Note: the PDK is modified. The flow below ran on ASAP7 with modified .lib files, in which the cells' delays, pin capacitances and power were randomly rescaled. The results are therefore not those of the original ASAP7. The other PDK files (.lef, .gds, wire RC) are unchanged.

## src/rtl/yuv422_to_gray.sv

```systemverilog
// YUV422 -> GRAY stream converter: drops chroma per pixel, registered output with a
// 2-entry skid buffer, frame geometry checks. Optional macro: YUV422_TO_GRAY_SOF_RESYNC_EN.

module yuv422_to_gray_lane #(
    parameter int DATA_WIDTH = 8
) (
    input  logic [2*DATA_WIDTH-1:0] pix,
    output logic [DATA_WIDTH-1:0]   y
);
    logic unused_chroma;

    assign y             = pix[DATA_WIDTH-1:0];
    assign unused_chroma = ^pix[2*DATA_WIDTH-1:DATA_WIDTH];
endmodule

module yuv422_to_gray #(
    parameter int DATA_WIDTH = 8,
    parameter int PPC        = 4,
    parameter int IMG_WIDTH  = 640,
    parameter int IMG_HEIGHT = 480
) (
    input  logic                         aclk,
    input  logic                         aresetn,
    input  logic                         s_axis_yuv_tvalid,
    input  logic [2*DATA_WIDTH*PPC-1:0]  s_axis_yuv_tdata,
    input  logic                         s_axis_yuv_tuser,
    input  logic                         s_axis_yuv_tlast,
    output logic                         s_axis_yuv_tready,
    output logic                         m_axis_gray_tvalid,
    output logic [DATA_WIDTH*PPC-1:0]    m_axis_gray_tdata,
    output logic                         m_axis_gray_tuser,
    output logic                         m_axis_gray_tlast,
    input  logic                         m_axis_gray_tready,
    input  logic                         err_clr,
    output logic                         err_sof,
    output logic                         err_eol_early,
    output logic                         err_eol_late
);
    localparam int BEATS = IMG_WIDTH / PPC;
    localparam int BW    = (BEATS > 1) ? $clog2(BEATS) : 1;
    localparam int LW    = (IMG_HEIGHT > 1) ? $clog2(IMG_HEIGHT) : 1;
    localparam int OW    = DATA_WIDTH * PPC;
    localparam logic [BW-1:0] LAST_BEAT = BW'(BEATS - 1);
    localparam logic [LW-1:0] LAST_LINE = LW'(IMG_HEIGHT - 1);

    typedef struct packed {
        logic [OW-1:0] data;
        logic          user;
        logic          last;
    } beat_t;

    logic [PPC-1:0][DATA_WIDTH-1:0] y_lane;
    beat_t  in_beat, out_q, skid_q;
    logic   out_vld, skid_full;
    logic   accept, pass, out_free;

    for (genvar i = 0; i < PPC; i++) begin : g_lane
        yuv422_to_gray_lane #(.DATA_WIDTH(DATA_WIDTH)) u_lane (
            .pix (s_axis_yuv_tdata[2*i*DATA_WIDTH +: 2*DATA_WIDTH]),
            .y   (y_lane[i])
        );
    end

    assign in_beat.data = y_lane;
    assign in_beat.user = s_axis_yuv_tuser;
    assign in_beat.last = s_axis_yuv_tlast;

    // tready is the registered inverse of skid occupancy, so an accept never meets a full skid
    assign s_axis_yuv_tready = ~skid_full;
    assign accept            = s_axis_yuv_tvalid & ~skid_full;
    assign out_free          = ~out_vld | m_axis_gray_tready;

    always_ff @(posedge aclk or negedge aresetn) begin
        if (!aresetn) begin
            out_vld   <= 1'b0;
            out_q     <= '0;
            skid_full <= 1'b0;
            skid_q    <= '0;
        end else if (out_free) begin
            if (skid_full) begin
                out_q     <= skid_q;
                out_vld   <= 1'b1;
                skid_full <= 1'b0;
            end else if (pass) begin
                out_q   <= in_beat;
                out_vld <= 1'b1;
            end else begin
                out_vld <= 1'b0;
            end
        end else if (pass) begin
            skid_q    <= in_beat;
            skid_full <= 1'b1;
        end
    end

    assign m_axis_gray_tvalid = out_vld;
    assign m_axis_gray_tdata  = out_q.data;
    assign m_axis_gray_tuser  = out_q.user;
    assign m_axis_gray_tlast  = out_q.last;

    logic [BW-1:0] beat_cnt, eff_beat;
    logic [LW-1:0] line_cnt, eff_line;
    logic          frame_done, at_sof, eol, wrap;
    logic          sof_evt, early_evt, late_evt;

    // a tuser beat is treated as beat 0 of line 0 regardless of where the counters were
    assign eff_beat  = s_axis_yuv_tuser ? '0 : beat_cnt;
    assign eff_line  = s_axis_yuv_tuser ? '0 : line_cnt;
    assign at_sof    = (beat_cnt == '0) && (line_cnt == '0);
    assign eol       = s_axis_yuv_tlast || (eff_beat == LAST_BEAT);
    assign wrap      = eol && (eff_line == LAST_LINE);
    assign sof_evt   = accept && (s_axis_yuv_tuser ? !at_sof : (at_sof && frame_done));
    assign early_evt = accept && s_axis_yuv_tlast && (eff_beat != LAST_BEAT);
    assign late_evt  = accept && !s_axis_yuv_tlast && (eff_beat == LAST_BEAT);

    always_ff @(posedge aclk or negedge aresetn) begin
        if (!aresetn) begin
            beat_cnt   <= '0;
            line_cnt   <= '0;
            frame_done <= 1'b0;
        end else if (accept) begin
            if (eol) begin
                beat_cnt <= '0;
                line_cnt <= wrap ? '0 : eff_line + LW'(1);
            end else begin
                beat_cnt <= eff_beat + BW'(1);
                line_cnt <= eff_line;
            end
            if (wrap) frame_done <= 1'b1;
        end
    end

    always_ff @(posedge aclk or negedge aresetn) begin
        if (!aresetn) begin
            err_sof       <= 1'b0;
            err_eol_early <= 1'b0;
            err_eol_late  <= 1'b0;
        end else begin
            err_sof       <= sof_evt   | (err_sof       & ~err_clr);
            err_eol_early <= early_evt | (err_eol_early & ~err_clr);
            err_eol_late  <= late_evt  | (err_eol_late  & ~err_clr);
        end
    end

`ifdef YUV422_TO_GRAY_SOF_RESYNC_EN
    // beats are swallowed until a tuser; the tuser beat itself resyncs even if it flagged err_sof
    logic synced;

    assign pass = accept & (synced | s_axis_yuv_tuser);

    always_ff @(posedge aclk or negedge aresetn) begin
        if (!aresetn)
            synced <= 1'b0;
        else if (accept)
            synced <= (synced | s_axis_yuv_tuser) & ~early_evt & ~late_evt
                      & ~(sof_evt & ~s_axis_yuv_tuser);
    end
`else
    assign pass = accept;
`endif

endmodule

```

## config.mk

```make
export PLATFORM = asap7
export DESIGN_NAME = yuv422_to_gray
export DESIGN_NICKNAME = d
export VERILOG_FILES = /design/src/rtl/yuv422_to_gray.sv
export SDC_FILE = /design/constraint.sdc
export NUM_CORES = 1
export LEC_CHECK = 0
export ABC_AREA = 1
export ABC_CLOCK_PERIOD_IN_PS = 730
export BUFFER_PORTS_ARGS = -buffer_cell BUFx4_ASAP7_75t_R
export CAP_MARGIN = 20
export CORE_ASPECT_RATIO = 0.8
export CORE_MARGIN = 2
export CORE_UTILIZATION = 30
export CORNER = WC
export CTS_CLUSTER_DIAMETER = 30
export DETAILED_ROUTE_END_ITERATION = 7
export SKIP_LAST_GASP = 1
export SLEW_MARGIN = 20
export SYNTH_ARGS = -nofsm -noshare
export SYNTH_HDL_FRONTEND = slang
export SYNTH_SLANG_ARGS = --single-unit
export TNS_END_PERCENT = 1
export WC_NLDM_LIB_FILES = /design/modified/asap7sc7p5t_AO_RVT_SS_nldm_211120.lib /design/modified/asap7sc7p5t_INVBUF_RVT_SS_nldm_220122.lib /design/modified/asap7sc7p5t_OA_RVT_SS_nldm_211120.lib /design/modified/asap7sc7p5t_SIMPLE_RVT_SS_nldm_211120.lib /design/modified/asap7sc7p5t_SEQ_RVT_SS_nldm_220123.lib
```

## constraint.sdc

```tcl
# times in ps, capacitances in fF
create_clock -name aclk -period 730 [get_ports aclk]
set_input_delay 36.5 -clock aclk [delete_from_list [all_inputs] [get_ports aclk]]
set_output_delay 36.5 -clock aclk [all_outputs]
set_load 5 [all_outputs]
```

## asap7_excerpts/config.mk

```make
# Excerpt of asap7/config.mk
# A value set with ?= is a default, which the design's own settings replace.
export DONT_USE_CELLS          = *x1p*_ASAP7* *xp*_ASAP7*
export DONT_USE_CELLS          += SDF* ICG*
export MIN_ROUTING_LAYER       ?= M2
export MIN_CLK_ROUTING_LAYER   ?= M4
export MAX_ROUTING_LAYER       ?= M7
```

## asap7_excerpts/tech.lef

```lef
# Excerpt of asap7/lef/asap7_tech_1x_201209.lef
LAYER M2
  TYPE ROUTING ;
  DIRECTION HORIZONTAL ;
  WIDTH 0.018 ;
  PITCH 0.045 0.036 ;
END M2
LAYER M3
  TYPE ROUTING ;
  DIRECTION VERTICAL ;
  PITCH 0.036 ;
  WIDTH 0.018 ;
END M3
LAYER M4
  TYPE ROUTING ;
  DIRECTION HORIZONTAL ;
  PITCH 0.048 ;
  WIDTH 0.024 ;
END M4
LAYER M5
  TYPE ROUTING ;
  DIRECTION VERTICAL ;
  PITCH 0.048 ;
  WIDTH 0.024 ;
END M5
LAYER M6
  TYPE ROUTING ;
  DIRECTION HORIZONTAL ;
  PITCH 0.064 ;
  WIDTH 0.032 ;
END M6
LAYER M7
  TYPE ROUTING ;
  DIRECTION VERTICAL ;
  PITCH 0.064 ;
  WIDTH 0.032 ;
  TYPE ROUTING ;
  DIRECTION VERTICAL ;
END M7
# Excerpt of asap7/lef/asap7sc7p5t_28_R_1x_220121a.lef
SITE asap7sc7p5t
  CLASS CORE ;
  SIZE 0.054 BY 0.270 ;
END asap7sc7p5t
```

## asap7_excerpts/setRC.tcl

```tcl
# Excerpt of asap7/setRC.tcl
# Resistance in kohm and capacitance in fF, per um of wire. Final timing uses extracted values instead.
set_layer_rc -layer M2 -resistance 4.62311E-02 -capacitance 1.84542E-01
set_layer_rc -layer M3 -resistance 3.63251E-02 -capacitance 1.53955E-01
set_layer_rc -layer M4 -resistance 2.03083E-02 -capacitance 1.89434E-01
set_layer_rc -layer M5 -resistance 1.93005E-02 -capacitance 1.71593E-01
set_layer_rc -layer M6 -resistance 1.18619E-02 -capacitance 1.76146E-01
set_layer_rc -layer M7 -resistance 1.25311E-02 -capacitance 1.47030E-01
set_wire_rc -signal -resistance 3.23151E-02 -capacitance 1.73323E-01
set_wire_rc -clock -resistance 5.13971E-02 -capacitance 1.44549E-01
```

## asap7_excerpts/modified/cells.lib

```liberty
/* modified .lib: these are not the original PDK's values */
/* Excerpt of the modified library that the flow read. Cells: for some kinds of gate, the type with
   the most total area after synthesis of run 1. It also covers part of the worst setup path after
   synthesis of run 1. Some of that path's arcs have their delay table, with only the index points
   near the path's slews and loads. Further tables are examples, with their first few index points
   only. All files have the units and conditions of the first. Other cells, attributes and tables
   are omitted. */
/* /design/modified/asap7sc7p5t_AO_RVT_SS_nldm_211120.lib (modified) */
library (asap7sc7p5t_AO_RVT_SS_nldm_211120) {
  delay_model : table_lookup;
  capacitive_load_unit (1,ff);
  leakage_power_unit : "1pW";
  time_unit : "1ps";
  voltage_unit : "1V";
  nom_voltage : 0.63;
  lu_table_template (delay_template_7x7_x1) {
    variable_1 : input_net_transition;
    variable_2 : total_output_net_capacitance;
  }
  power_lut_template (power_template_7x7_x1) {
    variable_1 : input_transition_time;
    variable_2 : total_output_net_capacitance;
  }
  cell (AO21x1_ASAP7_75t_R) {
    area : 0.08748;
    leakage_power () {
      value : 4323.99;
    }
    pin (Y) {
      direction : output;
      function : "(A1 * A2) + (B)";
      max_capacitance : 46.08;
      timing () {
        related_pin : "A1";
        timing_sense : positive_unate;
        timing_type : combinational;
        cell_rise (delay_template_7x7_x1) {
          index_1 ("5, 10");
          index_2 ("0.72, 1.44");
          values ( \
            "17.1713, 20.8252", \
            "18.05, 21.7061" \
          );
        }
      }
      internal_power () {
        related_pin : "B";
        when : "(!A1 * !A2)";
        rise_power (power_template_7x7_x1) {
          index_1 ("5, 10");
          index_2 ("0.72, 1.44");
          values ( \
            "0.0454121, 0.0469018", \
            "0.0440966, 0.045644" \
          );
        }
      }
    }
    pin (A1) {
      direction : input;
      capacitance : 0.493926;
      rise_capacitance : 0.493926;
      fall_capacitance : 0.486778;
    }
    pin (A2) {
      direction : input;
      capacitance : 0.507122;
      rise_capacitance : 0.506893;
      fall_capacitance : 0.507122;
    }
    pin (B) {
      direction : input;
      capacitance : 0.507975;
      rise_capacitance : 0.504327;
      fall_capacitance : 0.507975;
    }
  }
}
/* /design/modified/asap7sc7p5t_INVBUF_RVT_SS_nldm_220122.lib (modified) */
library (asap7sc7p5t_INVBUF_RVT_SS_nldm_211120) {
  lu_table_template (delay_template_7x7_x1) {
    variable_1 : input_net_transition;
    variable_2 : total_output_net_capacitance;
  }
  cell (BUFx2_ASAP7_75t_R) {
    area : 0.0729;
    leakage_power () {
      value : 3036.3;
    }
    pin (Y) {
      direction : output;
      function : "A";
      max_capacitance : 92.16;
      timing () {
        related_pin : "A";
        timing_sense : positive_unate;
        timing_type : combinational;
        cell_rise (delay_template_7x7_x1) {
          index_1 ("5, 10, 20, 40, 80");
          index_2 ("1.44, 2.88, 5.76, 11.52");
          values ( \
            "16.1087, 19.6052, 25.9812, 38.3113", \
            "17.3608, 20.8729, 27.1833, 39.5673", \
            "19.732, 23.2125, 29.5943, 41.9298", \
            "24.2233, 27.7173, 34.1051, 46.3852", \
            "30.9497, 34.5421, 41.0136, 53.3803" \
          );
        }
      }
    }
    pin (A) {
      direction : input;
      capacitance : 0.471045;
      rise_capacitance : 0.471045;
      fall_capacitance : 0.470929;
    }
  }
  cell (INVx1_ASAP7_75t_R) {
    area : 0.04374;
    leakage_power () {
      value : 1492.1;
    }
    pin (Y) {
      direction : output;
      function : "!A";
      max_capacitance : 46.08;
    }
    pin (A) {
      direction : input;
      capacitance : 0.422499;
      rise_capacitance : 0.422499;
      fall_capacitance : 0.422022;
    }
  }
  cell (INVx2_ASAP7_75t_R) {
    area : 0.05832;
    pin (Y) {
      direction : output;
      function : "!A";
      max_capacitance : 92.16;
      timing () {
        related_pin : "A";
        timing_sense : negative_unate;
        timing_type : combinational;
        cell_fall (delay_template_7x7_x1) {
          index_1 ("40, 80");
          index_2 ("1.44, 2.88");
          values ( \
            "10.5941, 14.1562", \
            "14.3013, 19.3632" \
          );
        }
      }
    }
    pin (A) {
      direction : input;
      capacitance : 0.809833;
      rise_capacitance : 0.809833;
      fall_capacitance : 0.808585;
    }
  }
}
/* /design/modified/asap7sc7p5t_OA_RVT_SS_nldm_211120.lib (modified) */
library (asap7sc7p5t_OA_RVT_SS_nldm_211120) {
  lu_table_template (delay_template_7x7_x1) {
    variable_1 : input_net_transition;
    variable_2 : total_output_net_capacitance;
  }
  cell (OA211x2_ASAP7_75t_R) {
    area : 0.11664;
    leakage_power () {
      value : 3479.32;
    }
    pin (Y) {
      direction : output;
      function : "(A1 * B * C) + (A2 * B * C)";
      max_capacitance : 92.16;
    }
    pin (A1) {
      direction : input;
      capacitance : 0.321288;
      rise_capacitance : 0.319538;
      fall_capacitance : 0.321288;
    }
    pin (A2) {
      direction : input;
      capacitance : 0.341796;
      rise_capacitance : 0.341796;
      fall_capacitance : 0.341477;
    }
    pin (B) {
      direction : input;
      capacitance : 0.259109;
      rise_capacitance : 0.259109;
      fall_capacitance : 0.255554;
    }
    pin (C) {
      direction : input;
      capacitance : 0.266361;
      rise_capacitance : 0.266361;
      fall_capacitance : 0.261471;
    }
  }
  cell (OA21x2_ASAP7_75t_R) {
    area : 0.10206;
    pin (Y) {
      direction : output;
      function : "(A1 * B) + (A2 * B)";
      max_capacitance : 92.16;
      timing () {
        related_pin : "A2";
        timing_sense : positive_unate;
        timing_type : combinational;
        cell_rise (delay_template_7x7_x1) {
          index_1 ("20, 40");
          index_2 ("1.44, 2.88, 5.76");
          values ( \
            "26.1625, 30.5294, 38.2076", \
            "30.9657, 35.3136, 42.9671" \
          );
        }
      }
    }
    pin (A1) {
      direction : input;
      capacitance : 0.364234;
      rise_capacitance : 0.360915;
      fall_capacitance : 0.364234;
    }
    pin (A2) {
      direction : input;
      capacitance : 0.385476;
      rise_capacitance : 0.385476;
      fall_capacitance : 0.384923;
    }
    pin (B) {
      direction : input;
      capacitance : 0.377442;
      rise_capacitance : 0.377442;
      fall_capacitance : 0.373138;
    }
  }
}
/* /design/modified/asap7sc7p5t_SIMPLE_RVT_SS_nldm_211120.lib (modified) */
library (asap7sc7p5t_SIMPLE_RVT_SS_nldm_211120) {
  lu_table_template (delay_template_7x7_x1) {
    variable_1 : input_net_transition;
    variable_2 : total_output_net_capacitance;
  }
  power_lut_template (power_template_7x7_x1) {
    variable_1 : input_transition_time;
    variable_2 : total_output_net_capacitance;
  }
  cell (AND3x1_ASAP7_75t_R) {
    area : 0.08748;
    leakage_power () {
      value : 2397.4;
    }
    pin (Y) {
      direction : output;
      function : "(A * B * C)";
      max_capacitance : 46.08;
      timing () {
        related_pin : "A";
        timing_sense : positive_unate;
        timing_type : combinational;
        cell_rise (delay_template_7x7_x1) {
          index_1 ("5, 10");
          index_2 ("0.72, 1.44, 2.88");
          values ( \
            "30.4212, 35.9553, 45.5561", \
            "31.5695, 37.071, 46.6992" \
          );
        }
      }
    }
    pin (A) {
      direction : input;
      capacitance : 0.427961;
      rise_capacitance : 0.426696;
      fall_capacitance : 0.427961;
    }
    pin (B) {
      direction : input;
      capacitance : 0.398684;
      rise_capacitance : 0.398684;
      fall_capacitance : 0.391548;
    }
    pin (C) {
      direction : input;
      capacitance : 0.398068;
      rise_capacitance : 0.398068;
      fall_capacitance : 0.389552;
    }
  }
  cell (NAND2x1_ASAP7_75t_R) {
    area : 0.08748;
    leakage_power () {
      value : 2712.93;
    }
    pin (Y) {
      direction : output;
      function : "(!A) + (!B)";
      max_capacitance : 46.08;
    }
    pin (A) {
      direction : input;
      capacitance : 0.869405;
      rise_capacitance : 0.869405;
      fall_capacitance : 0.838875;
    }
    pin (B) {
      direction : input;
      capacitance : 0.868977;
      rise_capacitance : 0.868891;
      fall_capacitance : 0.868977;
    }
  }
  cell (NAND2x2_ASAP7_75t_R) {
    area : 0.1458;
    pin (Y) {
      direction : output;
      function : "(!A) + (!B)";
      max_capacitance : 92.16;
      timing () {
        related_pin : "B";
        timing_sense : negative_unate;
        timing_type : combinational;
        cell_rise (delay_template_7x7_x1) {
          index_1 ("10, 20, 40");
          index_2 ("1.44, 2.88, 5.76");
          values ( \
            "11.3862, 15.3503, 22.8533", \
            "14.1651, 17.9968, 25.6766", \
            "18.615, 23.662, 31.5878" \
          );
        }
      }
    }
    pin (A) {
      direction : input;
      capacitance : 1.68375;
      rise_capacitance : 1.68375;
      fall_capacitance : 1.62651;
    }
    pin (B) {
      direction : input;
      capacitance : 1.79629;
      rise_capacitance : 1.79629;
      fall_capacitance : 1.79412;
    }
  }
  cell (NOR2x1_ASAP7_75t_R) {
    area : 0.08748;
    leakage_power () {
      value : 2962.04;
    }
    pin (Y) {
      direction : output;
      function : "(!A * !B)";
      max_capacitance : 46.08;
      timing () {
        related_pin : "A";
        timing_sense : negative_unate;
        timing_type : combinational;
        cell_rise (delay_template_7x7_x1) {
          index_1 ("5, 10");
          index_2 ("0.72, 1.44, 2.88");
          values ( \
            "9.76129, 13.0164, 19.4554", \
            "10.9038, 14.183, 20.6485" \
          );
        }
      }
      internal_power () {
        related_pin : "B";
        rise_power (power_template_7x7_x1) {
          index_1 ("5, 10");
          index_2 ("0.72, 1.44, 2.88");
          values ( \
            "0.1146, 0.116268, 0.117184", \
            "0.111528, 0.113528, 0.115202" \
          );
        }
      }
    }
    pin (A) {
      direction : input;
      capacitance : 0.864989;
      rise_capacitance : 0.840045;
      fall_capacitance : 0.864989;
    }
    pin (B) {
      direction : input;
      capacitance : 0.879202;
      rise_capacitance : 0.879202;
      fall_capacitance : 0.877617;
    }
  }
  cell (OR3x1_ASAP7_75t_R) {
    area : 0.08748;
    leakage_power () {
      value : 3124.52;
    }
    pin (Y) {
      direction : output;
      function : "(A) + (B) + (C)";
      max_capacitance : 46.08;
      timing () {
        related_pin : "A";
        timing_sense : positive_unate;
        timing_type : combinational;
        cell_rise (delay_template_7x7_x1) {
          index_1 ("5, 10");
          index_2 ("0.72, 1.44");
          values ( \
            "15.4006, 19.3022", \
            "16.7968, 20.7175" \
          );
        }
      }
    }
    pin (A) {
      direction : input;
      capacitance : 0.378934;
      rise_capacitance : 0.378934;
      fall_capacitance : 0.378423;
    }
    pin (B) {
      direction : input;
      capacitance : 0.352523;
      rise_capacitance : 0.347973;
      fall_capacitance : 0.352523;
    }
    pin (C) {
      direction : input;
      capacitance : 0.352883;
      rise_capacitance : 0.346718;
      fall_capacitance : 0.352883;
    }
  }
  cell (TIEHIx1_ASAP7_75t_R) {
    area : 0.04374;
    leakage_power () {
      value : 1.63635;
    }
    pin (H) {
      direction : output;
      function : "1";
    }
  }
  cell (XOR2x2_ASAP7_75t_R) {
    area : 0.16038;
    leakage_power () {
      value : 6550.14;
    }
    pin (Y) {
      direction : output;
      function : "(A * !B) + (!A * B)";
      max_capacitance : 92.16;
      timing () {
        related_pin : "A";
        timing_sense : positive_unate;
        timing_type : combinational;
        when : "!B";
        cell_rise (delay_template_7x7_x1) {
          index_1 ("5, 10");
          index_2 ("1.44, 2.88, 5.76");
          values ( \
            "19.7619, 23.4146, 29.7082", \
            "20.6333, 24.2782, 30.5673" \
          );
        }
      }
    }
    pin (A) {
      direction : input;
      capacitance : 0.771002;
      rise_capacitance : 0.712991;
      fall_capacitance : 0.771002;
    }
    pin (B) {
      direction : input;
      capacitance : 0.820052;
      rise_capacitance : 0.820052;
      fall_capacitance : 0.812768;
    }
  }
}
/* /design/modified/asap7sc7p5t_SEQ_RVT_SS_nldm_220123.lib (modified) */
library (asap7sc7p5t_SEQ_RVT_SS_nldm_220123) {
  lu_table_template (delay_template_7x7) {
    variable_1 : input_net_transition;
    variable_2 : total_output_net_capacitance;
  }
  power_lut_template (passive_power_template_7x1) {
    variable_1 : input_transition_time;
  }
  cell (DFFASRHQNx1_ASAP7_75t_R) {
    area : 0.37908;
    leakage_power () {
      value : 7127.81;
    }
    pin (QN) {
      direction : output;
      function : "IQN";
      max_capacitance : 46.08;
      timing () {
        related_pin : "CLK";
        timing_sense : non_unate;
        timing_type : rising_edge;
        cell_fall (delay_template_7x7) {
          index_1 ("5, 10, 20");
          index_2 ("2.88, 5.76, 11.52");
          values ( \
            "89.3488, 107.022, 135.115", \
            "90.945, 108.606, 136.73", \
            "94.1124, 111.781, 139.888" \
          );
        }
      }
    }
    pin (CLK) {
      direction : input;
      capacitance : 0.447001;
      rise_capacitance : 0.447001;
      fall_capacitance : 0.446398;
      internal_power () {
        when : "(!D * !RESETN * !SETN * !QN)";
        rise_power (passive_power_template_7x1) {
          index_1 ("5, 10");
          values ( \
            "0.146465, 0.14538" \
          );
        }
      }
    }
    pin (D) {
      direction : input;
      capacitance : 0.543645;
      rise_capacitance : 0.543645;
      fall_capacitance : 0.537344;
    }
    pin (RESETN) {
      direction : input;
      capacitance : 0.725146;
      rise_capacitance : 0.725146;
      fall_capacitance : 0.722098;
    }
    pin (SETN) {
      direction : input;
      capacitance : 1.0572;
      rise_capacitance : 1.0572;
      fall_capacitance : 1.05668;
    }
    ff (IQN,IQNN) {
      clear : "!SETN";
      clocked_on : "CLK";
      next_state : "!D";
      preset : "!RESETN";
    }
  }
}
```

The following results are with the modified .lib, not the original.
## After elaboration in Yosys (flattened, before gate mapping)

Cells that the tools add are included.

| cells by class | value |
|---|---|
| add/subtract/negate cells | 2 |
| equal/unequal tests | 3 |
| multiplexer cells | 12 |
| bitwise gates (word level) | 12 |
| reductions and logical operators | 18 |

Operator list:

| operator | count |
|---|---|
| $mux W34 | 2 |
| $mux W9 | 3 |
| $mux W8 | 2 |
| $add A9 B1 Y9 const B | 1 |
| $eq A9 B9 Y1 const B | 1 |
| $logic_not A9 Y1 | 1 |
| $add A8 B1 Y8 const B | 1 |
| $eq A8 B8 Y1 const B | 1 |
| $logic_and A1 B1 Y1 | 8 |
| $logic_not A8 Y1 | 1 |
| $ne A8 B8 Y1 const B | 1 |
| $reduce_and A2 Y1 | 3 |
| $mux W1 | 5 |
| $and A1 B1 Y1 | 4 |
| $not A1 Y1 | 4 |
| $or A1 B1 Y1 | 4 |
| $reduce_bool A2 Y1 | 2 |
| $logic_not A1 Y1 | 2 |
| $logic_or A1 B1 Y1 | 1 |

| word-level totals | value |
|---|---|
| bits in registers | 91 |
| bits of input ports | 71 |
| output and inout bits | 39 |

## Longest topological paths before layout

Gate-level depths: netlist of run 1.

| depth | value |
|---|---|
| depth after elaboration | 6 |
| mapped depth | 8 |
| depth with buffers taken out | 7 |

## Hierarchy

A second synthesis of run 1 with hierarchy kept.

| second synthesis, totals | value |
|---|---|
| cells, all modules | 571 |
| area total of the unflattened synthesis | 75.597 µm² |

By module, submodules not included:

| module | times used | cells each | area each (µm²) |
|---|---|---|---|
| yuv422_to_gray | 1 | 539 | 73.264 |
| yuv422_to_gray_lane | 4 | 8 | 0.583 |

## Worst setup path after synthesis of run 1

Ideal clock, no wire load.

| path | value |
|---|---|
| path kind | register to register |
| start point | register skid_full |
| end point | register skid_q[2] (netlist bit) |
| arrival | 267.5 ps |
| path slack | 434.8 ps |
| cell stages (with the launch flop) | 8 |
| path buffers | 3 |
| period minus slack after synthesis | 295.2 ps |
| cells stage by stage | DFFASRHQNx1 -> BUFx6f -> NAND2x2 -> INVx2 -> NAND2x2 -> BUFx2 -> OA21x2 -> BUFx2 |

| between the ends | value |
|---|---|
| cells in the longest elaborated chain, start to end | 3 |

Ends and longest elaborated chain:

| element | line | RTL |
|---|---|---|
| from (decl) | 54 | `logic out_vld, skid_full;` |
| from (signal assigned) | 77 | `skid_full <= 1'b0;` |
| from (signal assigned) | 83 | `skid_full <= 1'b0;` |
| from (signal assigned) | 92 | `skid_full <= 1'b1;` |
| $not A1 Y1 | 70 | `assign accept = s_axis_yuv_tvalid & ~skid_full;` |
| $and A1 B1 Y1 | 70 |  |
| $reduce_and A2 Y1 (no line) | - |  |
| to (signal assigned) | 91 | `skid_q <= in_beat;` |
| to (decl) | 53 | `beat_t in_beat, out_q, skid_q;` |

No other way between the ends.
A chain may end at the register's enable or synchronous reset.

## Worst setup path in the final report of run 1

| path | value |
|---|---|
| start point | register skid_full |
| end point | register skid_q[27] (netlist bit) |

Same word-level chain as after synthesis.

## Cells and area after synthesis of run 1, for the excerpt's cell types

Instances and area:

| library cell | count | area (µm²) |
|---|---|---|
| DFFASRHQNx1 | 91 | 34.496 |
| AO21x1 | 73 | 6.386 |
| NOR2x1 | 59 | 5.161 |
| INVx1 | 113 | 4.943 |
| NAND2x1 | 53 | 4.636 |
| OA211x2 | 33 | 3.849 |
| BUFx2 | 28 | 2.041 |
| XOR2x2 | 7 | 1.123 |
| OA21x2 | 8 | 0.816 |
| NAND2x2 | 3 | 0.437 |
| OR3x1 | 4 | 0.350 |
| AND3x1 | 3 | 0.262 |
| INVx2 | 2 | 0.117 |
| TIEHIx1 | 1 | 0.044 |
| types not in the excerpt (20) | 61 | 8.179 |
| total | 539 | 72.842 |

## Slew, load and delay along the worst setup path after synthesis of run 1

Ideal clock, no wire load.

| start of the path | value |
|---|---|
| path kind | register to register |
| clock arrival at the launching flip-flop | 0.0 ps |

Arcs:

| library cell | arc | edges | input slew (ps) | output load (fF) | cell delay (ps) |
|---|---|---|---|---|---|
| DFFASRHQNx1 | CLK -> QN | rise -> fall | 0.0 | 6.04 | 106.8 |
| BUFx6f | A -> Y | fall -> fall | 77.0 | 7.69 | 33.5 |
| NAND2x2 | A -> Y | fall -> rise | 15.0 | 6.60 | 28.3 |
| INVx2 | A -> Y | rise -> fall | 46.0 | 2.27 | 13.3 |
| NAND2x2 | B -> Y | fall -> rise | 13.7 | 2.53 | 15.4 |
| BUFx2 | A -> Y | rise -> rise | 25.6 | 5.34 | 29.9 |
| OA21x2 | A2 -> Y | rise -> rise | 28.7 | 0.47 | 25.3 |
| BUFx2 | A -> Y | rise -> rise | 9.6 | 0.54 | 15.1 |

| end of the path | value |
|---|---|
| arrival | 267.5 ps |
| data required time | 702.3 ps |
| path slack | 434.8 ps |

The following results are with the modified .lib, not the original.
==> results of run 1 <==
==> how the worst max path moves through the flow <==
stage	from	endpoint	slack (ps)	cells after the start
final	skid_full$_DFFE_PN0P_	skid_q[27]$_DFFE_PN0P_	343	5
after global routing	skid_full$_DFFE_PN0P_	skid_q[30]$_DFFE_PN0P_	327	5
after CTS	skid_full$_DFFE_PN0P_	skid_q[32]$_DFFE_PN0P_	342	5
after detailed placement	skid_full$_DFFE_PN0P_	skid_q[24]$_DFFE_PN0P_	345	5
after global placement	skid_full$_DFFE_PN0P_	skid_q[31]$_DFFE_PN0P_	349	5
after floorplan	skid_full$_DFFE_PN0P_	skid_q[2]$_DFFE_PN0P_	435	7
==> logic make-up after synthesis <==
logic type,Yosys count,synth area share [%]
DFF,91,47.4
and+or+nand+nor,138,18.3
AOI/OAI and AO/OA,149,21.1
xor gates and xnor gates,9,2.00
buffers and inverters,151,11.2
other,1,0.0600
==> sequential cells by signal, summed over array words and instances (netlist names) <==
register	cells
skid_q	34
m_axis_gray_tdata	32
line_cnt	9
beat_cnt	8
err_eol_early	1
err_eol_late	1
err_sof	1
frame_done	1
m_axis_gray_tlast	1
m_axis_gray_tuser	1
m_axis_gray_tvalid	1
skid_full	1
==> tightest hold or removal path, stage by stage <==
cell and delay [ps]:
BUFx4_ASAP7_75t_R 18, NOR2x1_ASAP7_75t_R 16, INVx1_ASAP7_75t_R 12, NOR2x1_ASAP7_75t_R 8
==> metal layers <==
metal / GRT usage (%) / vias to the layer above / share of wire, %
M5: 1.32 / 0 / 3.5
M6: 0 / 0 / 0
M4: 2.00 / 44 / 8.5
M2: 11.7 / 2687 / 46
M1: - / 1908 / -
M7: 0 / - / 0
M3: 8.40 / 195 / 42
==> cell usage after synthesis (3+ instances only) <==
library cell / instances
NAND2x1_ASAP7_75t_R: 53
NAND3x1_ASAP7_75t_R: 3
NOR3x1_ASAP7_75t_R: 6
NAND2x2_ASAP7_75t_R: 3
BUFx6f_ASAP7_75t_R: 3
AO22x2_ASAP7_75t_R: 3
AND3x1_ASAP7_75t_R: 3
OR3x1_ASAP7_75t_R: 4
DFFASRHQNx1_ASAP7_75t_R: 91
AOI21x1_ASAP7_75t_R: 4
NOR2x2_ASAP7_75t_R: 3
OAI21x1_ASAP7_75t_R: 22
BUFx2_ASAP7_75t_R: 28
XOR2x2_ASAP7_75t_R: 7
OA21x2_ASAP7_75t_R: 8
OAI22x1_ASAP7_75t_R: 3
AO21x1_ASAP7_75t_R: 73
OA211x2_ASAP7_75t_R: 33
BUFx3_ASAP7_75t_R: 3
NOR2x1_ASAP7_75t_R: 59
INVx1_ASAP7_75t_R: 113
==> per-stage QoR <==
stage	util, %	hold WS, ps	worst slack (ps)
after CTS	36.8	5.69	342
after global placement	35.6	49.7	349
final	37.2	8.76	343
after floorplan	-	12.2	435
after global routing	37.2	4.72	327
after detailed placement	35.6	50.0	345
==> final cells by class <==
cell class,count,area [µm²],area share (%)
clock inverter,6,1.33,1.49
tie,91,3.98,4.48
inverter,116,5.13,5.78
timing repair buffer,94,9.70,10.9
multi-input combinational,296,30.2,34.0
sequential,91,34.5,38.9
clock buffer,10,0.991,1.12
tap,102,2.97,3.35
==> power groups by stage <==
| stage | sequential, µW | combinational (µW) | clock (µW) |
|---|---|---|---|
| 2_1_floorplan | 88.6 | 67.4 | 0 |
| 3_3_place_gp | 89.9 | 86.4 | 0 |
| 3_5_place_dp | 90.0 | 86.7 | 0 |
| 4_1_cts | 88.6 | 87.5 | 60.5 |
| 5_1_grt | 89.6 | 93.2 | 64.0 |
| 6_report | 88.5 | 86.7 | 58.1 |
==> cells in the final DEF (no fill, tap or decap), types with 2 or more instances in the layout <==
cell                      count
AND3x1_ASAP7_75t_R            3
AO21x1_ASAP7_75t_R           73
AO22x2_ASAP7_75t_R            3
AOI21x1_ASAP7_75t_R           4
BUFx16f_ASAP7_75t_R           2
BUFx2_ASAP7_75t_R            13
BUFx3_ASAP7_75t_R             2
BUFx4_ASAP7_75t_R            86
CKINVDCx5p33_ASAP7_75t_R      2
DFFASRHQNx1_ASAP7_75t_R      91
INVx1_ASAP7_75t_R           113
INVx2_ASAP7_75t_R             2
NAND2x1_ASAP7_75t_R          53
NAND2x2_ASAP7_75t_R           3
NAND3x1_ASAP7_75t_R           3
NOR2x1_ASAP7_75t_R           59
NOR2x2_ASAP7_75t_R            3
NOR3x1_ASAP7_75t_R            6
OA211x2_ASAP7_75t_R          33
OA21x2_ASAP7_75t_R            8
OAI21x1_ASAP7_75t_R          22
OAI22x1_ASAP7_75t_R           3
OR3x1_ASAP7_75t_R             4
TIEHIx1_ASAP7_75t_R          91
XOR2x2_ASAP7_75t_R            7
==> flow_summary.html, run 1 <==
<table>
<tr><th>Metric</th><th>Value</th></tr>
<tr><th colspan="2">Route</th></tr>
<tr><td>WL M2</td><td>678 µm</td></tr>
<tr><td>Drt initial violations</td><td>97</td></tr>
<tr><td>Number of nets with antenna violations after detailed routing</td><td>0</td></tr>
<tr><td># DRC</td><td>0</td></tr>
<tr><td>Avg WL per Cell</td><td>1.82 µm</td></tr>
<tr><td>Via Count</td><td>4,834</td></tr>
<tr><td>Total wire length after detailed routing</td><td>1470 µm</td></tr>
<tr><td>M3 routed wirelength</td><td>611 µm</td></tr>
<tr><td>Vias per inst</td><td>6.00</td></tr>
<tr><td>Number of search-and-repair iterations in the first detailed-routing pass</td><td>4</td></tr>
<tr><td>WL M4</td><td>124 µm</td></tr>
<tr><th colspan="2">Layout</th></tr>
<tr><td>Number of filler instances in the final layout</td><td>1,178</td></tr>
<tr><td>Antenna fix cells</td><td>0</td></tr>
<tr><td>Fraction of final layout cells sized beyond drive strength 1</td><td>24.6%</td></tr>
<tr><td>Number of nets at the end of the flow</td><td>770</td></tr>
<tr><td>Count of placed standard cells in the final layout, fillers left out</td><td>806</td></tr>
<tr><td>Growth of design area from synthesis to finish</td><td>21.9%</td></tr>
<tr><td>Final non-filler cell area</td><td>88.8 µm²</td></tr>
<tr><th colspan="2">Power and ir drop</th></tr>
<tr><td>Combinational cell fraction of total power</td><td>37.2%</td></tr>
<tr><td>Worst vdd rail ir drop</td><td>0.636 mV</td></tr>
<tr><td>Internal power contribution</td><td>126 µW</td></tr>
<tr><td>Total power</td><td>233 µW</td></tr>
<tr><td>Power Density</td><td>2630 nW/µm²</td></tr>
<tr><td>Switching power</td><td>106 µW</td></tr>
<tr><td>Switching part of the total power</td><td>45.4%</td></tr>
<tr><td>Part of the power in registers</td><td>37.9%</td></tr>
<tr><td>Leak</td><td>1.59 µW</td></tr>
<tr><td>Power share of the clock group</td><td>24.9%</td></tr>
<tr><th colspan="2">Synth</th></tr>
<tr><td>Dominant register cell in the synthesized netlist</td><td>DFFASRHQNx1_ASAP7_75t_R</td></tr>
<tr><td>Fraction of registers with async set/reset</td><td>100%</td></tr>
<tr><td>Distinct cell type count of the synthesized netlist</td><td>34</td></tr>
<tr><td>FF+latch count, synth</td><td>91</td></tr>
<tr><td>Synth warn</td><td>1</td></tr>
<tr><td>Yosys top cell by area</td><td>DFFASRHQNx1_ASAP7_75t_R</td></tr>
<tr><td>Cells after Synth</td><td>539</td></tr>
<tr><td>Post-Syn Area per Cell</td><td>0.135 µm²</td></tr>
<tr><td>Synth area leaders</td><td>DFFASRHQNx1_ASAP7_75t_R, AO21x1_ASAP7_75t_R, NOR2x1_ASAP7_75t_R</td></tr>
<tr><td>Seq/Total Area, Yosys</td><td>47.4%</td></tr>
<tr><td>Cell area after synthesis</td><td>72.8 µm²</td></tr>
<tr><td>Area share of the largest cell type after synthesis</td><td>47.4%</td></tr>
<tr><th colspan="2">Setup path</th></tr>
<tr><td>Startpoint-to-endpoint class of the critical path</td><td>register to register</td></tr>
<tr><td>Start of the worst register-to-register path</td><td>skid_full$_DFFE_PN0P_</td></tr>
<tr><td>Delay of the slowest cell on the worst path</td><td>101 ps</td></tr>
<tr><td>Crit path max-delay family</td><td>simple AND/OR/NAND/NOR gates</td></tr>
<tr><td>Kind of end point of the critical path</td><td>register</td></tr>
<tr><td>Worst R2R Path Depth</td><td>5</td></tr>
<tr><td>Cell with the largest stage delay on the worst path</td><td>DFFASRHQNx1_ASAP7_75t_R</td></tr>
<tr><td>Required time of the critical path</td><td>766 ps</td></tr>
<tr><td>Capturing point of the worst reg2reg path</td><td>skid_q[27]$_DFFE_PN0P_</td></tr>
<tr><td>Critical-path cell list</td><td>NAND2x2, INVx2, NAND2x2, BUFx6f, AO21x1</td></tr>
<tr><td>Worst setup SP type</td><td>register</td></tr>
<tr><td>Worst R2R Setup Slack</td><td>343 ps</td></tr>
<tr><td>WP data arrival</td><td>423 ps</td></tr>
<tr><td>Bufs and invs on worst path</td><td>2</td></tr>
<tr><td>Largest fanout on the critical path</td><td>37</td></tr>
<tr><td>Cell occurring most often along the worst timing path</td><td>NAND2x2_ASAP7_75t_R</td></tr>
<tr><th colspan="2">CTS</th></tr>
<tr><td>CTS clk-pin slew, worst paths</td><td>28 ps</td></tr>
<tr><td>Hold buffer count at cts</td><td>9</td></tr>
<tr><td>Max H-tree Level</td><td>3</td></tr>
<tr><td>Number of cells upsized or downsized after cts</td><td>0</td></tr>
<tr><td>TritonCTS Sinks</td><td>91</td></tr>
<tr><td>Later-pin clock latency in the skew report</td><td>61 ps</td></tr>
<tr><td>Clock Path Buffers</td><td>2</td></tr>
<tr><td>Root cell of the clock tree</td><td>BUFx4_ASAP7_75t_R</td></tr>
<tr><td>CTS tree</td><td>done</td></tr>
<tr><td>Post-CTS Repair Setup Buffers</td><td>0</td></tr>
<tr><td>Number of CTS-inserted buffers</td><td>9</td></tr>
<tr><th colspan="2">Floorplanning</th></tr>
<tr><td>Area of the die</td><td>384 µm²</td></tr>
<tr><td>Core Box Area</td><td>239 µm²</td></tr>
<tr><td>Count of standard-cell rows</td><td>51</td></tr>
<tr><td>Initial cell density of the core</td><td>30.5%</td></tr>
<tr><td>Top-level I/O count</td><td>110</td></tr>
<tr><td>Width of the die</td><td>21.4 µm</td></tr>
<tr><td>Die Y-Extent</td><td>17.9 µm</td></tr>
<tr><th colspan="2">Timing</th></tr>
<tr><td>RSZ-0062 raised after global routing</td><td>false</td></tr>
<tr><td>Part of the cycle the worst path needs</td><td>52.9%</td></tr>
<tr><td>Least-Margin Pin Slew</td><td>193 ps</td></tr>
<tr><td>Setup Total Neg Slack</td><td>0 ps</td></tr>
<tr><td>Number of hold violations in the final report</td><td>0</td></tr>
<tr><td>Max transition margin</td><td>39.6%</td></tr>
<tr><td>Max Slew Vio Count</td><td>0</td></tr>
<tr><td>Maximum clock frequency</td><td>2.59 GHz</td></tr>
<tr><td>Fin crit period</td><td>387 ps</td></tr>
<tr><td>Maximum clock skew at final layout</td><td>4.86 ps</td></tr>
<tr><td>Count of final setup violators</td><td>0</td></tr>
<tr><th colspan="2">Place</th></tr>
<tr><td>DP Cell Count</td><td>776</td></tr>
<tr><td>Count of input and output buffers</td><td>77</td></tr>
<tr><td>Total half-perimeter wirelength after legalization and detailed placement</td><td>990 µm</td></tr>
<tr><td>Total cell area at the placement stage</td><td>84.9 µm²</td></tr>
<tr><td>Last weighted congestion value of the routability-driven placer</td><td>0.535</td></tr>
<tr><th colspan="2">Global route</th></tr>
<tr><td>Remaining global-route overflow</td><td>0</td></tr>
<tr><td>Largest net degree at the start of global routing</td><td>92</td></tr>
<tr><td>Via count of the first global-routing pass</td><td>4,478</td></tr>
<tr><td>Global-route wire length before repair</td><td>2350 µm</td></tr>
<tr><td>GRT Overall Usage</td><td>4.75%</td></tr>
<tr><th colspan="2">Worst hold path</th></tr>
<tr><td>Min-Delay Startpoint</td><td>m_axis_gray_tready</td></tr>
<tr><td>Number of cells on the worst hold path</td><td>4</td></tr>
<tr><td>Capture endpoint of the worst hold path</td><td>skid_full$_DFFE_PN0P_</td></tr>
<tr><td>Class of the most critical hold timing path</td><td>input port to register</td></tr>
<tr><th colspan="2">Run</th></tr>
<tr><td>Max cap viols</td><td>0</td></tr>
<tr><th colspan="2">Outcome</th></tr>
<tr><td>Outcome</td><td>complete, no violations</td></tr>
</table>
No activity file was read; power rests on OpenSTA's default activity.
==> run 2, diff against run 1 <==
--- a/config.mk
+++ b/config.mk
@@ -6,7 +6,7 @@
 export NUM_CORES = 1
 export LEC_CHECK = 0
 export ABC_AREA = 1
-export ABC_CLOCK_PERIOD_IN_PS = 730
+export ABC_CLOCK_PERIOD_IN_PS = 385
 export BUFFER_PORTS_ARGS = -buffer_cell BUFx4_ASAP7_75t_R
 export CAP_MARGIN = 20
 export CORE_ASPECT_RATIO = 0.8
==> constraint.sdc (replaced) <==
# times in ps, capacitances in fF
create_clock -name aclk -period 385 [get_ports aclk]
set_input_delay 19.25 -clock aclk [delete_from_list [all_inputs] [get_ports aclk]]
set_output_delay 19.25 -clock aclk [all_outputs]
set_load 5 [all_outputs]
The following results are with the modified .lib, not the original.
==> run 2 against run 1 <==
  * Die area did not move
  * Clock power rose by 86%
  * Highest routed layer unchanged
  * Cell area rose by 2.4%
  * Count of clock-buffer cells in the layout rose by 1
  * Sequential power rose by 89%
==> flow_summary.html, run 2 (synthesis gave the netlist of run 1 again) <==
<table>
<tr><th>Metric</th><th>Value</th></tr>
<tr><th colspan="2">Layout</th></tr>
<tr><td>Flip-flop count of the largest register, all copies and words added</td><td>34</td></tr>
<tr><td>Area of combinational cells with multiple inputs</td><td>30.2 µm²</td></tr>
<tr><td>Most common cell after layout, fill and taps aside</td><td>INVx1_ASAP7_75t_R</td></tr>
<tr><td>Antenna fix cells</td><td>0</td></tr>
<tr><td>Largest Register</td><td>skid_q</td></tr>
<tr><td>Fraction of final layout cells sized beyond drive strength 1</td><td>28.6%</td></tr>
<tr><td>Number of nets at the end of the flow</td><td>810</td></tr>
<tr><td>Growth of design area from synthesis to finish</td><td>24.8%</td></tr>
<tr><td>Commonest cells after routing, fill and taps aside</td><td>INVx1_ASAP7_75t_R, DFFASRHQNx1_ASAP7_75t_R, TIEHIx1_ASAP7_75t_R, BUFx4_ASAP7_75t_R, AO21x1_ASAP7_75t_R</td></tr>
<tr><td>Number of filler instances in the final layout</td><td>1,210</td></tr>
<tr><td>Count of placed standard cells in the final layout, fillers left out</td><td>846</td></tr>
<tr><td>Final non-filler cell area</td><td>90.9 µm²</td></tr>
<tr><td>Storage cell area</td><td>34.5 µm²</td></tr>
<tr><th colspan="2">Route</th></tr>
<tr><td>Via Count</td><td>5,000</td></tr>
<tr><td>Total wire length after detailed routing</td><td>1500 µm</td></tr>
<tr><td>WL M2</td><td>695 µm</td></tr>
<tr><td>Avg WL per Cell</td><td>1.77 µm</td></tr>
<tr><td>WL M4</td><td>110 µm</td></tr>
<tr><td>Drt initial violations</td><td>98</td></tr>
<tr><td>Vias per inst</td><td>5.91</td></tr>
<tr><td># DRC</td><td>0</td></tr>
<tr><td>Number of search-and-repair iterations in the first detailed-routing pass</td><td>4</td></tr>
<tr><td>Number of nets with antenna violations after detailed routing</td><td>0</td></tr>
<tr><td>M3 routed wirelength</td><td>645 µm</td></tr>
<tr><th colspan="2">CTS</th></tr>
<tr><td>Clock Path Buffers</td><td>2</td></tr>
<tr><td>Post-CTS Repair Setup Buffers</td><td>0</td></tr>
<tr><td>CTS tree</td><td>done</td></tr>
<tr><td>Number of cells upsized or downsized after cts</td><td>0</td></tr>
<tr><td>Max H-tree Level</td><td>3</td></tr>
<tr><td>Root cell of the clock tree</td><td>BUFx4_ASAP7_75t_R</td></tr>
<tr><td>Hold buffer count at cts</td><td>48</td></tr>
<tr><td>Number of CTS-inserted buffers</td><td>9</td></tr>
<tr><td>CTS clk-pin slew, worst paths</td><td>30 ps</td></tr>
<tr><td>Later-pin clock latency in the skew report</td><td>61 ps</td></tr>
<tr><td>TritonCTS Sinks</td><td>91</td></tr>
<tr><th colspan="2">Outcome</th></tr>
<tr><td>Outcome</td><td>complete, no violations</td></tr>
<tr><th colspan="2">Floorplanning</th></tr>
<tr><td>Count of standard-cell rows</td><td>51</td></tr>
<tr><td>Width of the die</td><td>21.4 µm</td></tr>
<tr><td>Top-level I/O count</td><td>110</td></tr>
<tr><td>Core Box Area</td><td>239 µm²</td></tr>
<tr><td>Die Y-Extent</td><td>17.9 µm</td></tr>
<tr><td>Area of the die</td><td>384 µm²</td></tr>
<tr><td>Initial cell density of the core</td><td>30.5%</td></tr>
<tr><th colspan="2">Timing</th></tr>
<tr><td>Setup Total Neg Slack</td><td>0 ps</td></tr>
<tr><td>Part of the cycle the worst path needs</td><td>83.1%</td></tr>
<tr><td>Least-Margin Pin Slew</td><td>233 ps</td></tr>
<tr><td>Final hold slack</td><td>2.90 ps</td></tr>
<tr><td>Max Slew Vio Count</td><td>0</td></tr>
<tr><td>Fin crit period</td><td>320 ps</td></tr>
<tr><td>Count of final setup violators</td><td>0</td></tr>
<tr><td>Number of hold violations in the final report</td><td>0</td></tr>
<tr><td>Maximum clock frequency</td><td>3.13 GHz</td></tr>
<tr><td>Max transition margin</td><td>27.2%</td></tr>
<tr><td>Maximum clock skew at final layout</td><td>5.07 ps</td></tr>
<tr><td>RSZ-0062 raised after global routing</td><td>false</td></tr>
<tr><th colspan="2">Global route</th></tr>
<tr><td>M4 demand-to-capacity share in global routing</td><td>1.86%</td></tr>
<tr><td>Global-route M2 utilization</td><td>11.9%</td></tr>
<tr><td>Global-route wire length before repair</td><td>2390 µm</td></tr>
<tr><td>M3 GRT Util</td><td>8.67%</td></tr>
<tr><td>Gr busiest metal</td><td>M2</td></tr>
<tr><td>Via count of the first global-routing pass</td><td>4,656</td></tr>
<tr><td>Remaining global-route overflow</td><td>0</td></tr>
<tr><td>GRT Overall Usage</td><td>4.80%</td></tr>
<tr><td>Largest net degree at the start of global routing</td><td>52</td></tr>
<tr><th colspan="2">Place</th></tr>
<tr><td>Last weighted congestion value of the routability-driven placer</td><td>0.542</td></tr>
<tr><td>Total cell area at the placement stage</td><td>85.5 µm²</td></tr>
<tr><td>DP Cell Count</td><td>781</td></tr>
<tr><td>Count of input and output buffers</td><td>77</td></tr>
<tr><td>Total half-perimeter wirelength after legalization and detailed placement</td><td>1050 µm</td></tr>
<tr><th colspan="2">Worst hold path</th></tr>
<tr><td>Class of the most critical hold timing path</td><td>input port to register</td></tr>
<tr><th colspan="2">Setup path</th></tr>
<tr><td>Cell occurring most often along the worst timing path</td><td>NAND2x2_ASAP7_75t_R</td></tr>
<tr><td>Largest fanout on the critical path</td><td>24</td></tr>
<tr><td>Kind of end point of the critical path</td><td>register</td></tr>
<tr><td>Worst setup SP type</td><td>register</td></tr>
<tr><td>Cell with the largest stage delay on the worst path</td><td>DFFASRHQNx1_ASAP7_75t_R</td></tr>
<tr><td>Required time of the critical path</td><td>421 ps</td></tr>
<tr><td>WP data arrival</td><td>355 ps</td></tr>
<tr><td>Delay of the slowest cell on the worst path</td><td>104 ps</td></tr>
<tr><td>Critical-path cell list</td><td>NAND2x2, INVx2, NAND2x2, BUFx3, OA21x2</td></tr>
<tr><td>Startpoint-to-endpoint class of the critical path</td><td>register to register</td></tr>
<tr><th colspan="2">Power and ir drop</th></tr>
<tr><td>Worst vdd rail ir drop</td><td>1.52 mV</td></tr>
<tr><td>Total power</td><td>443 µW</td></tr>
<tr><td>Power Density</td><td>4870 nW/µm²</td></tr>
<tr><td>Leak</td><td>1.64 µW</td></tr>
<tr><th colspan="2">Run</th></tr>
<tr><td>Max cap viols</td><td>0</td></tr>
</table>
==> run 2: cell types whose count changed in the layout (fill, tap and decap cells not counted), sizes merged <==
cell,change
CKINVDC,-2
INV,+1
BUF,+41
==> run 2: path summary, 6_finish.rpt <==
check | from | endpoint | slack, ps | cells past startpoint
hold reg to reg | err_eol_late$_DFF_PN0_ | err_eol_late$_DFF_PN0_ | 73 | 2
hold / removal | m_axis_gray_tready | skid_full$_DFFE_PN0P_ | 3 | 5
setup / recovery | skid_full$_DFFE_PN0P_ | skid_q[8]$_DFFE_PN0P_ | 65 | 5
max in group asynchronous | aresetn | m_axis_gray_tdata[0]$_DFFE_PN0P_ | 280 | 4
setup reg to reg | skid_full$_DFFE_PN0P_ | skid_q[8]$_DFFE_PN0P_ | 65 | 5
min in group asynchronous | aresetn | m_axis_gray_tdata[23]$_DFFE_PN0P_ | 4 | 4
==> run 2: final cells by class <==
type / count / area share (%)
repair buffers: 134 / 13.5
well taps: 102 / 3.27
tie cells: 91 / 4.38
multi-input cells: 296 / 33.2
flip-flops and latches: 91 / 37.9
clock buffers: 11 / 1.22
inverters: 116 / 5.64
clock inverters: 5 / 0.850
==> run 2: stage by stage <==
stage / utilization, % / setup slack (ps)
2_1_floorplan: - / 89.8
3_3_place_gp: 35.8 / 65.3
3_5_place_dp: 35.8 / 62.1
4_1_cts: 38.1 / 60.0
5_1_grt: 38.1 / 51.3
6_report: 38.1 / 65.3
==> run 2: where the power goes <==
group / total, µW / internal, µW / switching (µW)
clock: 108 / 27.9 / 80.3
combinational: 167 / 58.4 / 108
sequential: 167 / 153 / 13.5
total: 443 / 240 / 201
==> run 2: routing by layer <==
metal / part of all wire [%] / up-vias
M6: 0 / 0
M4: 7.4 / 39
M3: 43 / 199
M2: 46 / 2774
M1: - / 1988
M7: 0 / -
M5: 2.9 / 0
==> run 2: worst max-delay path: cells and delay by family, from the launching register on <==
| family | cells | cell delay, ps |
|---|---|---|
| simple gates | 2 | 72 |
| buf+inv | 2 | 76 |
| flops | 1 | 104 |
| compound gates | 1 | 35 |
==> run 3, diff against run 2 <==
--- a/config.mk
+++ b/config.mk
@@ -6,7 +6,7 @@
 export NUM_CORES = 1
 export LEC_CHECK = 0
 export ABC_AREA = 1
-export ABC_CLOCK_PERIOD_IN_PS = 385
+export ABC_CLOCK_PERIOD_IN_PS = 270
 export BUFFER_PORTS_ARGS = -buffer_cell BUFx4_ASAP7_75t_R
 export CAP_MARGIN = 20
 export CORE_ASPECT_RATIO = 0.8
==> constraint.sdc (replaced) <==
# times in ps, capacitances in fF
create_clock -name aclk -period 270 [get_ports aclk]
set_input_delay 13.5 -clock aclk [delete_from_list [all_inputs] [get_ports aclk]]
set_output_delay 13.5 -clock aclk [all_outputs]
set_load 5 [all_outputs]
The following results are with the modified .lib, not the original.
==> run 3 against run 2 <==
  * Cell area grew 3.8%
  * Wire length grew 1.5%
  * Sequential cell count is the same
  * Power grew 43%
  * Global-route usage grew 0.13 points
  * Maximum frequency grew 21%
  * Count of clock-buffer cells in the layout is the same
  * Non-clock buffer count grew 31
  * Die area is the same
  * Utilization grew 1.4 points
  * Clock power grew 40%
  * First-iteration DRC count grew 3.1%
  * Largest cell class unchanged
  * Largest power group is now combinational logic
  * Highest routed layer unchanged
==> flow_summary.html, run 3 (synthesis gave the netlist of run 1 again) <==
<table>
<tr><th>Metric</th><th>Value</th></tr>
<tr><th colspan="2">Layout</th></tr>
<tr><td>Fraction of final layout cells sized beyond drive strength 1</td><td>31.5%</td></tr>
<tr><td>Most common cell after layout, fill and taps aside</td><td>INVx1_ASAP7_75t_R</td></tr>
<tr><td>Growth of design area from synthesis to finish</td><td>29.6%</td></tr>
<tr><td>Number of nets at the end of the flow</td><td>841</td></tr>
<tr><td>Flip-flop count of the largest register, all copies and words added</td><td>34</td></tr>
<tr><td>Commonest cells after routing, fill and taps aside</td><td>INVx1_ASAP7_75t_R, DFFASRHQNx1_ASAP7_75t_R, TIEHIx1_ASAP7_75t_R, BUFx4_ASAP7_75t_R, AO21x1_ASAP7_75t_R</td></tr>
<tr><td>Antenna fix cells</td><td>0</td></tr>
<tr><td>Largest Register</td><td>skid_q</td></tr>
<tr><td>Core Util, Final</td><td>39.5%</td></tr>
<tr><td>Number of filler instances in the final layout</td><td>1,199</td></tr>
<tr><th colspan="2">CTS</th></tr>
<tr><td>Number of CTS-inserted buffers</td><td>9</td></tr>
<tr><td>CTS tree</td><td>done</td></tr>
<tr><td>CTS clk-pin slew, worst paths</td><td>27 ps</td></tr>
<tr><td>Clock Path Buffers</td><td>2</td></tr>
<tr><td>TritonCTS Sinks</td><td>91</td></tr>
<tr><td>Root cell of the clock tree</td><td>BUFx4_ASAP7_75t_R</td></tr>
<tr><td>Number of cells upsized or downsized after cts</td><td>0</td></tr>
<tr><td>Later-pin clock latency in the skew report</td><td>61 ps</td></tr>
<tr><td>Max H-tree Level</td><td>3</td></tr>
<tr><th colspan="2">Floorplanning</th></tr>
<tr><td>Area of the die</td><td>384 µm²</td></tr>
<tr><td>Width of the die</td><td>21.4 µm</td></tr>
<tr><td>Die Y-Extent</td><td>17.9 µm</td></tr>
<tr><td>Count of standard-cell rows</td><td>51</td></tr>
<tr><td>Top-level I/O count</td><td>110</td></tr>
<tr><td>Core Box Area</td><td>239 µm²</td></tr>
<tr><td>Initial cell density of the core</td><td>30.5%</td></tr>
<tr><th colspan="2">Worst hold path</th></tr>
<tr><td>Class of the most critical hold timing path</td><td>input port to register</td></tr>
<tr><td>Number of cells on the worst hold path</td><td>4</td></tr>
<tr><th colspan="2">Timing</th></tr>
<tr><td>Part of the cycle the worst path needs</td><td>97.6%</td></tr>
<tr><td>RSZ-0062 raised after global routing</td><td>true</td></tr>
<tr><td>Number of hold violations in the final report</td><td>0</td></tr>
<tr><td>Max transition margin</td><td>77.1%</td></tr>
<tr><td>Fin crit period</td><td>264 ps</td></tr>
<tr><td>Maximum clock skew at final layout</td><td>4.40 ps</td></tr>
<tr><td>Least-Margin Pin Slew</td><td>73.4 ps</td></tr>
<tr><td>Maximum clock frequency</td><td>3.79 GHz</td></tr>
<tr><td>Count of final setup violators</td><td>0</td></tr>
<tr><td>Max Slew Vio Count</td><td>0</td></tr>
<tr><td>Fin worst setup slack</td><td>6.43 ps</td></tr>
<tr><th colspan="2">Setup path</th></tr>
<tr><td>Largest fanout on the critical path</td><td>5</td></tr>
<tr><td>Worst setup SP type</td><td>register</td></tr>
<tr><td>WP data arrival</td><td>300 ps</td></tr>
<tr><td>Worst R2R Path Depth</td><td>7</td></tr>
<tr><td>Required time of the critical path</td><td>307 ps</td></tr>
<tr><td>Kind of end point of the critical path</td><td>register</td></tr>
<tr><td>Startpoint-to-endpoint class of the critical path</td><td>register to register</td></tr>
<tr><th colspan="2">Place</th></tr>
<tr><td>Total half-perimeter wirelength after legalization and detailed placement</td><td>1090 µm</td></tr>
<tr><td>Count of input and output buffers</td><td>77</td></tr>
<tr><td>Last weighted congestion value of the routability-driven placer</td><td>0.540</td></tr>
<tr><td>Pre-CTS setup slack</td><td>10.3 ps</td></tr>
<tr><th colspan="2">Route</th></tr>
<tr><td>Drt initial violations</td><td>101</td></tr>
<tr><td>Vias per inst</td><td>5.93</td></tr>
<tr><td>Via Count</td><td>5,197</td></tr>
<tr><td>Top sig layer</td><td>M5</td></tr>
<tr><td>Number of search-and-repair iterations in the first detailed-routing pass</td><td>2</td></tr>
<tr><td>WL M4</td><td>121 µm</td></tr>
<tr><td># DRC</td><td>0</td></tr>
<tr><td>WL M2</td><td>707 µm</td></tr>
<tr><td>M3 routed wirelength</td><td>651 µm</td></tr>
<tr><td>Number of nets with antenna violations after detailed routing</td><td>0</td></tr>
<tr><td>Total wire length after detailed routing</td><td>1520 µm</td></tr>
<tr><td>Avg WL per Cell</td><td>1.73 µm</td></tr>
<tr><th colspan="2">Global route</th></tr>
<tr><td>Remaining global-route overflow</td><td>0</td></tr>
<tr><td>Via count of the first global-routing pass</td><td>4,758</td></tr>
<tr><td>GRT Overall Usage</td><td>4.93%</td></tr>
<tr><td>Global-route wire length before repair</td><td>2450 µm</td></tr>
<tr><td>Largest net degree at the start of global routing</td><td>47</td></tr>
<tr><th colspan="2">Run</th></tr>
<tr><td>Max cap viols</td><td>0</td></tr>
<tr><th colspan="2">Outcome</th></tr>
<tr><td>Outcome</td><td>complete, no violations</td></tr>
<tr><th colspan="2">Power and ir drop</th></tr>
<tr><td>Power Density</td><td>6710 nW/µm²</td></tr>
<tr><td>Leak</td><td>1.75 µW</td></tr>
<tr><td>Worst vdd rail ir drop</td><td>2.40 mV</td></tr>
</table>
[run 3: changes by cell type in the layout (fill, tap and decap cells not counted), sizes merged]
cell     previous run  this run
BUF               145       176
CKINVDC             1         2
INV               120       119
[run 3: worst paths after layout]
check | from | endpoint | slack (ps)
worst max-delay path | beat_cnt[0]$_DFFE_PN0P_ | line_cnt[8]$_DFFE_PN0P_ | 6
worst min-delay path | s_axis_yuv_tvalid | line_cnt[2]$_DFFE_PN0P_ | 5
worst max register to register | beat_cnt[0]$_DFFE_PN0P_ | line_cnt[8]$_DFFE_PN0P_ | 6
worst min register to register | err_eol_early$_DFF_PN0_ | err_eol_early$_DFF_PN0_ | 66
max in group asynchronous | aresetn | skid_full$_DFFE_PN0P_ | 164
min in group asynchronous | aresetn | m_axis_gray_tdata[24]$_DFFE_PN0P_ | 8
[run 3: worst max-delay path, cell delays in order (launching register included)]
cell and delay (ps):
DFFASRHQNx1_ASAP7_75t_R 84, NOR3x1_ASAP7_75t_R 28, NAND2x1_ASAP7_75t_R 28, NOR3x1_ASAP7_75t_R 22
BUFx3_ASAP7_75t_R 25, OAI21x1_ASAP7_75t_R 14, XOR2x2_ASAP7_75t_R 25, OAI21x1_ASAP7_75t_R 12
[run 3: metal layers]
metal	track usage, %	up-vias
M3	8.69	211
M5	1.10	0
M2	12.4	2893
M1	-	2050
M6	0	0
M4	2.07	43
M7	0	-
[run 3: final cells by class]
type	count	area (µm²)	area share, %
Timing Repair Buffer	165	15.6	16.5
Clock inverter	5	0.962	1.02
Multi-Input combinational cell	296	30.2	32.0
Tie cell	91	3.98	4.22
Tap cell	102	2.97	3.15
Clock buffer	11	1.06	1.13
Sequential cell	91	34.5	36.6
Inverter	116	5.13	5.44
[run 3: power by group]
| group | switching (µW) | leakage [µW] | total [µW] | internal (µW) |
|---|---|---|---|---|
| Sequential | 16.8 | 0.366 | 236 | 219 |
| Clock | 112 | 0.0489 | 151 | 38.9 |
| Combinational | 157 | 1.33 | 247 | 88.2 |
[run 3: repair_timing]
item                       in CTS  in global routing
hold endpoints to repair       96                  0
hold buffers                   53                  0
setup endpoints to repair       0                  7
setup buffers                   0                  1
[run 3: per-stage QoR]
step	instance area [µm²]	cells	TNS [ps]	hold slack (ps)	power [µW]
detailed placement	87.9	805	0	29.3	481
CTS	93.8	874	0	1.63	642
global route	94.4	877	-13.7	0.456	670
global placement	87.9	805	0	29.1	480
finish	94.4	877	0	4.52	633
floorplan	77.0	629	-1017	-10.8	420
